File: src/rtl/pipeline_control.sv
// Central sequencer for the five-stage pipeline: arbitrates freeze, stall and
// redirect requests into stage enables, with a memory-timeout halt and debug counters.
module pipeline_control #(
  parameter int MEM_TIMEOUT = 255,
  parameter int CNT_WIDTH   = 16
) (
  input  logic                 Clk,
  input  logic                 ResetN,
  input  logic                 Stall,
  input  logic                 Branch,
  input  logic                 Jump,
  input  logic                 MemBusy,
  output logic                 PCWrite,
  output logic [1:0]           PCSel,
  output logic                 IFIDWrite,
  output logic                 IFIDFlush,
  output logic                 IDEXBubble,
  output logic                 EXMEMWrite,
  output logic                 MEMWBWrite,
  output logic                 BusError,
  output logic [CNT_WIDTH-1:0] StallCycles,
  output logic [CNT_WIDTH-1:0] FlushCount
);

  typedef enum logic [1:0] {RUN, REDIRECT, MEMWAIT, HALT} state_t;

  localparam logic [15:0] TIMEOUT = 16'(MEM_TIMEOUT);
  localparam logic [CNT_WIDTH-1:0] CNT_ONE = {{(CNT_WIDTH-1){1'b0}}, 1'b1};

  state_t                 state_q, state_d;
  logic [15:0]            wait_q, wait_d, busy_run;
  logic [CNT_WIDTH-1:0]   stall_q, flush_q;
  logic                   berr_q;
  logic                   stall_inc, flush_inc, berr_set;

  function automatic logic [CNT_WIDTH-1:0] sat_inc(input logic [CNT_WIDTH-1:0] v);
    return (&v) ? v : v + CNT_ONE;
  endfunction

  always_comb begin
    PCWrite    = 1'b1;
    PCSel      = 2'b00;
    IFIDWrite  = 1'b1;
    IFIDFlush  = 1'b0;
    IDEXBubble = 1'b0;
    EXMEMWrite = 1'b1;
    MEMWBWrite = 1'b1;
    state_d    = RUN;
    wait_d     = '0;
    stall_inc  = 1'b0;
    flush_inc  = 1'b0;
    berr_set   = 1'b0;
    // Busy cycles seen so far in this run of MemBusy, including the current one.
    busy_run   = (state_q == MEMWAIT) ? wait_q + 16'd1 : 16'd1;

    if (state_q == HALT) begin
      PCWrite    = 1'b0;
      IFIDWrite  = 1'b0;
      EXMEMWrite = 1'b0;
      MEMWBWrite = 1'b0;
      state_d    = HALT;
    end else if (MemBusy) begin
      PCWrite    = 1'b0;
      IFIDWrite  = 1'b0;
      EXMEMWrite = 1'b0;
      MEMWBWrite = 1'b0;
      stall_inc  = 1'b1;
      if (busy_run == TIMEOUT) begin
        state_d  = HALT;
        berr_set = 1'b1;
      end else begin
        state_d  = MEMWAIT;
        wait_d   = busy_run;
      end
    end else if (state_q != REDIRECT) begin
      // Requests in REDIRECT belong to the squashed slot and are dropped.
      if (Stall) begin
        PCWrite    = 1'b0;
        IFIDWrite  = 1'b0;
        IDEXBubble = 1'b1;
        stall_inc  = 1'b1;
      end else if (Jump || Branch) begin
        PCSel     = Jump ? 2'b10 : 2'b01;
        IFIDFlush = 1'b1;
        flush_inc = 1'b1;
        state_d   = REDIRECT;
      end
    end

    if (!ResetN) begin
      PCWrite    = 1'b0;
      PCSel      = 2'b00;
      IFIDWrite  = 1'b0;
      IFIDFlush  = 1'b1;
      IDEXBubble = 1'b1;
      EXMEMWrite = 1'b0;
      MEMWBWrite = 1'b0;
    end
  end

  always_ff @(posedge Clk or negedge ResetN) begin
    if (!ResetN) begin
      state_q <= RUN;
      wait_q  <= '0;
      stall_q <= '0;
      flush_q <= '0;
      berr_q  <= 1'b0;
    end else begin
      state_q <= state_d;
      wait_q  <= wait_d;
      if (stall_inc) stall_q <= sat_inc(stall_q);
      if (flush_inc) flush_q <= sat_inc(flush_q);
      if (berr_set)  berr_q  <= 1'b1;
    end
  end

  assign BusError    = berr_q;
  assign StallCycles = stall_q;
  assign FlushCount  = flush_q;

endmodule
File: config.mk
export PLATFORM = ihp-sg13g2
export DESIGN_NAME = pipeline_control
export DESIGN_NICKNAME = d
export VERILOG_FILES = /design/src/rtl/pipeline_control.sv
export SDC_FILE = /design/constraint.sdc
export NUM_CORES = 1
export LEC_CHECK = 0
export BUFFER_PORTS_ARGS = -buffer_cell sg13g2_buf_2
export CAP_MARGIN = 20
export CORE_MARGIN = 22
export CORE_UTILIZATION = 30
export DETAILED_ROUTE_END_ITERATION = 12
export PLACE_DENSITY_LB_ADDON = 0.08
export SETUP_SLACK_MARGIN = 0.02
export SLEW_MARGIN = 15
export SYNTH_ARGS = -nofsm -noshare
export SYNTH_HDL_FRONTEND = slang
export SYNTH_SLANG_ARGS = --single-unit
File: constraint.sdc
create_clock -name Clk -period 3.1 [get_ports Clk]
set_clock_uncertainty 0.05 [all_clocks]
set_input_delay 0.155 -clock Clk [delete_from_list [all_inputs] [get_ports Clk]]
set_output_delay 0.155 -clock Clk [all_outputs]
set_load 0.02 [all_outputs]
==> impl_metrics.py, run 1 <==
metrics = {
    "run_status": {
        "status": "complete, no violations",
    },
    "floorplanning": {
        "dieArea_mm2": 0.0275,
        "rows": 32,
        "num_io_pins": 47,
        "die_y_um": 166,
        "dieWidth_um": 166,
        "tap-cell-count": 0,
        "core_mm2": 0.0147,
        "floorplan.initialDensity_pct": 30.4,
    },
    "route": {
        "wl_per_cell_um": 25.4,
        "ant_nets": 0,
        "finalWirelength_mm": 7.95,
        "drc": 0,
        "wl_metal4_um": 71,
        "routed-wl-metal3_mm": 3.61,
        "wl_metal2_mm": 4.26,
        "dr.pass1.iters": 4,
        "num_vias": 1840,
        "first_iter_violations": 62,
        "routed_via_density": 5.88,
    },
    "power_and_ir_drop": {
        "seq_power_share_pct": 68.7,
        "power_frac_clock_pct": 16.9,
        "swShare_pct": 22.2,
        "ir_worst_vdd_mv": 2.04,
        "power.leakage_uw": 0.612,
        "p_sw_uw": 345,
        "intPower_uw": 1210,
        "combPwrFrac_pct": 14.4,
        "p_per_area_mw_per_mm2": 305,
    },
    "place": {
        "hpwl_mm": 6.26,
        "post-place-cells": 299,
        "portBuffers": 46,
        "gp_congestion": 0.491,
    },
    "global_routing": {
        "grt_remaining_overflow": 0,
        "grtUsageTotal_pct": 4.04,
        "grt_first_pass_wirelength_mm": 12.6,
        "antenna_found_initial": 0,
        "grt_start_max_net_pins": 9,
        "grt_pass1_vias": 2015,
    },
    "clock_network": {
        "postCtsSetupRepairBufs": 0,
        "clk_latency_ns": 0.23,
        "cts.clk_slew.worst_paths_ns": 0.05,
        "cts_max_level": 3,
        "clockBufferDepth": 2,
        "ctsHoldBuffers": 0,
        "cts_made_buffers": 9,
        "cts-root-buf": "buf_4",
        "cts_tree": "done",
        "numClockSinks": 51,
        "ctsResizeCount": 0,
    },
    "synthesis": {
        "yosysUniqueCellTypes": 27,
        "synth_comb_area_leader": "simple AND/OR/NAND/NOR gates",
        "synth-compound-area-share_pct": 3.78,
        "seq_area_frac_synth_pct": 56.0,
        "netlist.area_leader.share_pct": 56.0,
        "syn_area_per_cell_um2": 18.1,
        "yosys-mux-area-fraction_pct": 1.63,
        "yosys.area_share.simple_pct": 25.1,
        "syn_nets": 252,
        "synth_warnings": 1,
        "synthTopCellsByArea": "dfrbpq_1, xnor2_1, nor2_1",
        "synthesis.area_mm2": 0.00446,
        "yosys_register_bits": 51,
        "synth_xor_area_share_pct": 11.4,
        "yosysTopAreaCell": "dfrbpq_1",
        "synthCells": 246,
    },
    "setup_path": {
        "crit_buf_inv": 0,
        "slowest_stage": "nor3_1",
        "end_kind": "flip-flop",
        "rrSetupSlack_ns": 1.69,
        "max_stage_delay_ns": 0.32,
        "start_kind": "flip-flop",
        "path_class": "flip-flop to flip-flop",
        "cp.arrival_ns": 1.48,
        "crit_required_ns": 3.17,
        "cp_cell_sequence": "nor3_2, o21ai_1, nor3_1, nand4_1, xnor2_1",
        "critPathTopFamily": "simple AND/OR/NAND/NOR gates",
        "crit_fanout": 7,
        "r2r-end": "FlushCount[11]$_DFFE_PN0P_",
        "r2r_cells": 5,
        "timing.rr.start": "state_q[0]$_DFF_PN0_",
    },
    "sta": {
        "fin_tns_setup_ns": 0,
        "worst_pin_slew_ns": 0.426,
        "hold_viol": 0,
        "slew_headroom_pct": 83.0,
        "drv_fanout": 0,
        "fmax_ghz": 0.709,
        "setup_viol": 0,
        "final.period_utilization_pct": 45.5,
        "rsz0062_at_grt": "no",
        "fin_crit_ns": 1.41,
        "maxSlewViolCount": 0,
    },
    "min_path": {
        "hp-class": "input pin to asynchronous set/reset pin",
    },
    "finish": {
        "drive_gt1_share_pct": 18.8,
        "n_antenna_cell": 0,
        "stdcell_count": 313,
        "fin_util_pct": 34.6,
        "fill_cells": 984,
        "fin_nets": 316,
        "area_growth_pct": 14.0,
    },
    "job": {
        "cap_viol_max_count": 0,
    },
}
-- logic make-up after synthesis --
| logic type | Yosys count |
|---|---|
| and+or+nand+nor | 122 |
| buffers and inverters | 17 |
| xor gates and xnor gates | 35 |
| DFF | 51 |
| AOI/OAI and AO/OA | 17 |
| muxes | 4 |
-- power by group through the flow --
stage	registers (µW)	clock network (µW)	logic (µW)
floorplan	1110	0	84.5
global placement	1080	0	229
detailed placement	1080	0	230
CTS	1070	273	231
global route	1080	298	249
finish	1070	262	223
-- sequential cells by signal, summed over array words and instances, names as in the netlist --
register and count:
FlushCount 16, StallCycles 16, wait_q 16, state_q 2, BusError 1
-- cells in the final DEF (no fill, tap or decap), types with 4 or more instances in the layout --
cell type / n
nand2_1: 24
buf_4: 9
buf_2: 46
xor2_1: 12
nor3_1: 8
nand4_1: 16
dfrbpq_1: 51
o21ai_1: 7
inv_1: 20
nor2_1: 25
buf_1: 9
a21oi_1: 6
mux2_1: 4
and2_1: 10
nor4_1: 4
or2_1: 5
nand3_1: 17
xnor2_1: 23
-- worst max path at each step --
stage / from / end / slack, ns / cells past startpoint
floorplan: FlushCount[1]$_DFFE_PN0P_ / FlushCount[11]$_DFFE_PN0P_ / 1.92 / 4
global placement: MemBusy / FlushCount[11]$_DFFE_PN0P_ / 1.63 / 6
detailed placement: MemBusy / FlushCount[11]$_DFFE_PN0P_ / 1.61 / 6
CTS: state_q[0]$_DFF_PN0_ / FlushCount[11]$_DFFE_PN0P_ / 1.68 / 5
global route: state_q[0]$_DFF_PN0_ / FlushCount[11]$_DFFE_PN0P_ / 1.55 / 5
finish: state_q[0]$_DFF_PN0_ / FlushCount[11]$_DFFE_PN0P_ / 1.69 / 5
-- metal layers --
layer / up-vias / track usage [%] / share of wire, %
Metal1: 1010 / - / -
Metal2: 812 / 9.88 / 54
Metal3: 18 / 6.64 / 45
Metal4: 0 / 0 / 0.89
Metal5: - / 0 / 0
-- through the flow --
stage | instance area (µm²) | setup slack, ns | power [µW] | hold WS (ns)
3_5_place_dp | 4930 | 1.61 | 1310 | 0.240
5_1_grt | 5090 | 1.55 | 1630 | 0.0744
4_1_cts | 5090 | 1.68 | 1570 | 0.0846
2_1_floorplan | 4460 | 1.92 | 1200 | 0.202
6_report | 5090 | 1.69 | 1550 | 0.0933
3_3_place_gp | 4930 | 1.63 | 1310 | 0.239
-- synth_stat cells --
cell      instances
nand3_1          17
nand2_1          24
and2_1           10
nor2b_1           1
dfrbpq_1         51
nand4_1          16
mux2_1            4
nor4_2            2
or2_1             5
o21ai_1           7
xnor2_1          23
xor2_1           12
buf_1             2
or4_1             2
a21o_1            2
inv_1            15
or2_2             1
a221oi_1          1
and3_1            2
nor4_1            4
nand2b_1          2
nor3_2            1
a22oi_1           1
nor2_1           25
nor3_1            8
and4_1            2
a21oi_1           6
-- area by class of cell --
type | count | area [µm²] | area share, %
clock buffers | 9 | 131 | 2.57
flip-flops and latches | 51 | 2500 | 49.1
multi-input cells | 178 | 1870 | 36.7
clock inverters | 5 | 27.2 | 0.535
inverters | 15 | 81.6 | 1.60
repair buffers | 55 | 483 | 9.49
Power figures use the tool's default switching activity.
==> run 2, diff against run 1 <==
==> constraint.sdc (replaced) <==
create_clock -name Clk -period 1.1 [get_ports Clk]
set_clock_uncertainty 0.05 [all_clocks]
set_input_delay 0.055 -clock Clk [delete_from_list [all_inputs] [get_ports Clk]]
set_output_delay 0.055 -clock Clk [all_outputs]
set_load 0.02 [all_outputs]
==> run 2 against run 1 <==
The run now ends with negative setup slack unresolved; global-route usage up 0.34 points; critical path depth rose by 1; via count rose by 16%; sequential cell count unchanged; register-to-register slack lost 1.8 ns; highest routed layer unchanged; critical endpoint is now wait_q[3]$_DFF_PN0_; clock-buffer cell count is 2 higher.
==> impl_metrics.py, run 2 (synthesis results as in run 1) <==
metrics = {
    "sta": {
        "fin_tns_setup_ns": -0.796,
        "fin_crit_ns": 1.17,
        "worst_pin_slew_ns": 0.226,
        "hold_viol": 0,
        "fmax_ghz": 0.854,
        "fin_hold_ws_ns": 0.0223,
        "final.period_utilization_pct": 106,
        "rsz0062_at_grt": "yes",
        "maxSlewViolCount": 0,
        "setup_viol": 20,
        "setup_ws_ns": -0.0713,
        "drv_fanout": 0,
        "slew_headroom_pct": 91.0,
    },
    "route": {
        "dr.pass1.iters": 4,
        "wl_per_cell_um": 21.3,
        "finalWirelength_mm": 8.88,
        "ant_nets": 0,
        "first_iter_violations": 83,
        "drc": 0,
        "num_vias": 2136,
        "routed_via_density": 5.12,
    },
    "power_and_ir_drop": {
        "swShare_pct": 22.1,
        "seq_power_share_pct": 63.0,
        "combPwrFrac_pct": 20.9,
        "finalPower_uw": 4660,
        "power_frac_clock_pct": 16.1,
        "intPower_uw": 3630,
        "ir_worst_vdd_mv": 12.5,
        "p_sw_uw": 1030,
        "p_per_area_mw_per_mm2": 739,
        "power.leakage_uw": 0.550,
    },
    "min_path": {
        "hp-class": "input pin to asynchronous set/reset pin",
    },
    "floorplanning": {
        "floorplan.initialDensity_pct": 30.4,
        "dieArea_mm2": 0.0275,
        "tap-cell-count": 0,
        "die_y_um": 166,
        "rows": 32,
        "num_io_pins": 47,
        "dieWidth_um": 166,
        "core_mm2": 0.0147,
    },
    "setup_path": {
        "cp_cell_sequence": "nand3_1, or4_1, a221oi_1, o21ai_1, buf_4, nor2_1",
        "crit_required_ns": 1.17,
        "crit_fanout": 7,
        "slowest_stage": "or4_1",
        "max_stage_delay_ns": 0.23,
        "end_kind": "flip-flop",
        "path_class": "flip-flop to flip-flop",
        "cp.arrival_ns": 1.24,
        "start_kind": "flip-flop",
    },
    "clock_network": {
        "cts_tree": "done",
        "cts_made_buffers": 9,
        "numClockSinks": 51,
        "clk_latency_ns": 0.24,
        "clockBufferDepth": 2,
        "cts_max_level": 3,
        "cts.clk_slew.worst_paths_ns": 0.05,
        "cts-root-buf": "buf_4",
    },
    "finish": {
        "drive_gt1_share_pct": 33.3,
        "most-common-layout-cells": "buf_1, buf_2, dfrbpq_1",
        "n_antenna_cell": 0,
        "fin_nets": 418,
        "mostFrequentLayoutCell": "buf_1",
        "area_growth_pct": 41.4,
        "fin_util_pct": 42.9,
    },
    "place": {
        "place_ws_ns": -0.140,
        "gp_congestion": 0.503,
        "hpwl_mm": 6.91,
        "portBuffers": 46,
    },
    "global_routing": {
        "grt_remaining_overflow": 0,
        "busiest_layer": "Metal2",
        "grt_use_metal3_pct": 7.01,
        "grt_use_metal2_pct": 11.0,
        "grt_pass1_vias": 2271,
        "grtUsageTotal_pct": 4.38,
        "antenna_found_initial": 0,
        "grt_start_max_net_pins": 9,
        "gr-usage-metal4_pct": 0,
        "grt_first_pass_wirelength_mm": 13.8,
    },
    "run_status": {
        "failed_checks": "negative setup slack",
        "status": "finished with violations",
    },
    "job": {
        "cap_viol_max_count": 0,
    },
}
## run 2: cell count changes in the layout (fill, tap and decap cells not counted), sizes merged
cell,previous run,this run
dlygate4sd3,0,1
buf,64,167
## run 2: timing repair
| action | in CTS | in global routing |
|---|---|---|
| hold buffers | 1 | 0 |
| endpoints found under the hold margin | 2 | 0 |
| pin swaps | 20 | 27 |
| resized for setup | 15 | 43 |
| setup buffers | 10 | 15 |
| endpoints found under the setup margin | 47 | 55 |
## run 2: per-layer routing
metal,share of wire [%],wire [µm],up-vias
Metal1,-,-,1224
Metal2,57,5040,904
Metal3,43,3800,8
Metal4,0.46,41,0
Metal5,0,0,-
## run 2: area by class of cell
class,count,area (µm²)
fill,953,8380
sequential,51,2540
multi-input combinational,178,2000
timing repair buffer,157,1500
clock buffer,11,145
inverter,15,88.9
clock inverter,5,27.2
## run 2: path summary, 6_finish.rpt
check                      slack (ns)                 start                          to  cells after the start
hold reg to reg                  0.24  BusError$_DFFE_PN0P_        BusError$_DFFE_PN0P_                      1
setup reg to reg                -0.07   wait_q[7]$_DFF_PN0_         wait_q[3]$_DFF_PN0_                      6
hold / removal                   0.02                ResetN  StallCycles[0]$_DFFE_PN0P_                      1
max in group asynchronous        0.64                ResetN   FlushCount[3]$_DFFE_PN0P_                      3
min in group Clk                 0.07               MemBusy        BusError$_DFFE_PN0P_                      3
setup / recovery                -0.07   wait_q[7]$_DFF_PN0_         wait_q[3]$_DFF_PN0_                      6
## run 2: critical path, delay by kind of cell, from the launching register on
family          cells  cell delay [ns]
compound gates      2             0.29
buf+inv             1             0.10
flops               1             0.19
simple gates        3             0.43
## run 2: power by group through the flow
stage / registers (µW) / logic [µW] / clock network (µW)
after floorplan: 3170 / 247 / 0
after global placement: 2970 / 898 / 0
after detailed placement: 2970 / 895 / 0
after CTS: 2940 / 919 / 789
after global routing: 2950 / 1070 / 867
final: 2940 / 974 / 751
## run 2: per-stage QoR
stage | area, µm² | std cells
6_report | 6310 | 417
4_1_cts | 5930 | 402
2_1_floorplan | 4530 | 246
3_5_place_dp | 5610 | 375
3_3_place_gp | 5610 | 375
5_1_grt | 6310 | 417
==> run 3, diff against run 2 <==
--- a/config.mk
+++ b/config.mk
@@ -7,6 +7,8 @@
 export LEC_CHECK = 0
 export BUFFER_PORTS_ARGS = -buffer_cell sg13g2_buf_2
 export CAP_MARGIN = 20
+export CELL_PAD_IN_SITES_DETAIL_PLACEMENT = 1
+export CELL_PAD_IN_SITES_GLOBAL_PLACEMENT = 2
 export CORE_MARGIN = 22
 export CORE_UTILIZATION = 30
 export DETAILED_ROUTE_END_ITERATION = 12
==> run 3 against run 2 <==
The run still ends with negative setup slack unresolved; global-route usage is 0.57 points higher; register-to-register slack worse by 0.06 ns; hold slack better by 0.089 ns; critical path type unchanged; largest cell class unchanged; largest power group unchanged.
==> impl_metrics.py, run 3 (synthesis results as in run 1) <==
metrics = {
    "global_routing": {
        "grtUsageTotal_pct": 4.95,
        "antenna_found_initial": 0,
        "grt_pass1_vias": 2484,
        "grt_first_pass_wirelength_mm": 15.8,
        "grt_use_metal3_pct": 7.28,
        "grt_remaining_overflow": 0,
        "grt_use_metal2_pct": 13.2,
        "busiest_layer": "Metal2",
        "grt_start_max_net_pins": 9,
        "gr-usage-metal4_pct": 0,
    },
    "sta": {
        "slew_headroom_pct": 90.6,
        "setup_ws_ns": -0.130,
        "worst_pin_slew_ns": 0.236,
        "drv_fanout": 0,
        "rsz0062_at_grt": "yes",
        "setup_viol": 25,
        "final.period_utilization_pct": 112,
        "hold_viol": 0,
        "maxSlewViolCount": 0,
        "fmax_ghz": 0.813,
        "fin_crit_ns": 1.23,
    },
    "route": {
        "ant_nets": 0,
        "routed_via_density": 5.22,
        "dr.pass1.iters": 4,
        "finalWirelength_mm": 9.82,
        "num_vias": 2199,
        "drc": 0,
        "wl_per_cell_um": 23.3,
        "first_iter_violations": 54,
    },
    "finish": {
        "fin_nets": 423,
        "drive_gt1_share_pct": 33.0,
        "n_antenna_cell": 0,
        "fin_util_pct": 42.9,
        "stdcell_count": 421,
        "area_growth_pct": 41.1,
        "most-common-layout-cells": "buf_1, buf_2, dfrbpq_1",
        "mostFrequentLayoutCell": "buf_1",
    },
    "clock_network": {
        "clockBufferDepth": 2,
        "cts_max_level": 3,
        "clk_latency_ns": 0.23,
        "cts_tree": "done",
        "cts_made_buffers": 9,
        "numClockSinks": 51,
        "cts-root-buf": "buf_4",
        "cts.clk_slew.worst_paths_ns": 0.05,
    },
    "setup_path": {
        "crit_required_ns": 1.17,
        "cp_cell_sequence": "nand3_1, or4_1, a221oi_1, o21ai_1, buf_4, nor2_2",
        "cp.arrival_ns": 1.30,
        "max_stage_delay_ns": 0.25,
        "path_class": "flip-flop to flip-flop",
        "rrSetupSlack_ns": -0.13,
        "crit_buf_inv": 1,
        "start_kind": "flip-flop",
        "slowest_stage": "or4_1",
        "end_kind": "flip-flop",
        "critPathTopFamily": "simple AND/OR/NAND/NOR gates",
        "crit_fanout": 7,
    },
    "min_path": {
        "hp-class": "input pin to flip-flop",
    },
    "floorplanning": {
        "dieArea_mm2": 0.0275,
        "tap-cell-count": 0,
        "num_io_pins": 47,
        "floorplan.initialDensity_pct": 30.4,
        "rows": 32,
        "core_mm2": 0.0147,
        "die_y_um": 166,
        "dieWidth_um": 166,
    },
    "place": {
        "gp_congestion": 0.511,
        "portBuffers": 46,
        "hpwl_mm": 7.69,
        "post-place-cells": 378,
    },
    "power_and_ir_drop": {
        "power.leakage_uw": 0.518,
        "p_per_area_mw_per_mm2": 741,
        "ir_worst_vdd_mv": 6.92,
    },
    "job": {
        "cap_viol_max_count": 0,
    },
    "run_status": {
        "failed_checks": "negative setup slack",
        "status": "finished with violations",
    },
}
run 3: cell type report:
type	instances	area, µm²
timing repair buffer	162	1460
fill	1057	8390
sequential	51	2540
clock buffer	10	138
inverter	15	94.3
clock inverter	5	27.2
multi-input combinational	178	2040
run 3: layer usage:
metal	routed length, µm	vias to the layer above
Metal1	-	1231
Metal2	5740	959
Metal3	4030	9
Metal4	54	0
Metal5	0	-
run 3: worst min-delay path: stages:
cell     delay (ns)
buf_2          0.09
buf_1          0.11
a21oi_1        0.07
inv_1          0.04
run 3: through the flow:
step | hold WS, ns | instance area, µm² | setup TNS [ns] | power (µW) | setup WS (ns)
6_report | 0.112 | 6300 | -1.81 | 4670 | -0.130
5_1_grt | 0.122 | 6300 | -6.22 | 4890 | -0.237
4_1_cts | 0.116 | 6070 | -3.09 | 4700 | -0.153
3_5_place_dp | 0.254 | 5620 | -2.80 | 3890 | -0.147
3_3_place_gp | 0.251 | 5620 | -1.88 | 3870 | -0.109
2_1_floorplan | 0.102 | 4530 | -0.581 | 3420 | -0.0582
run 3: power by group:
| group | internal [µW] | switching (µW) |
|---|---|---|
| combinational | 435 | 564 |
| clock | 325 | 406 |
| sequential | 2860 | 76.8 |
| total | 3620 | 1050 |
run 3: path summary, 6_finish.rpt:
kind	startpoint	endpoint	cells past startpoint
max	wait_q[5]$_DFF_PN0_	wait_q[3]$_DFF_PN0_	6
min	MemBusy	state_q[1]$_DFF_PN0_	4
max reg2reg	wait_q[5]$_DFF_PN0_	wait_q[3]$_DFF_PN0_	6
min reg2reg	BusError$_DFFE_PN0P_	BusError$_DFFE_PN0P_	1
max in group asynchronous	ResetN	FlushCount[11]$_DFFE_PN0P_	3
min in group asynchronous	ResetN	StallCycles[6]$_DFFE_PN0P_	2
run 3: repair_timing:
action,in CTS,in global routing
pin swaps,36,28
endpoints found under the hold margin,1,0
endpoints found under the setup margin,50,58
hold buffers,1,0
resized for setup,22,33
setup buffers,18,13
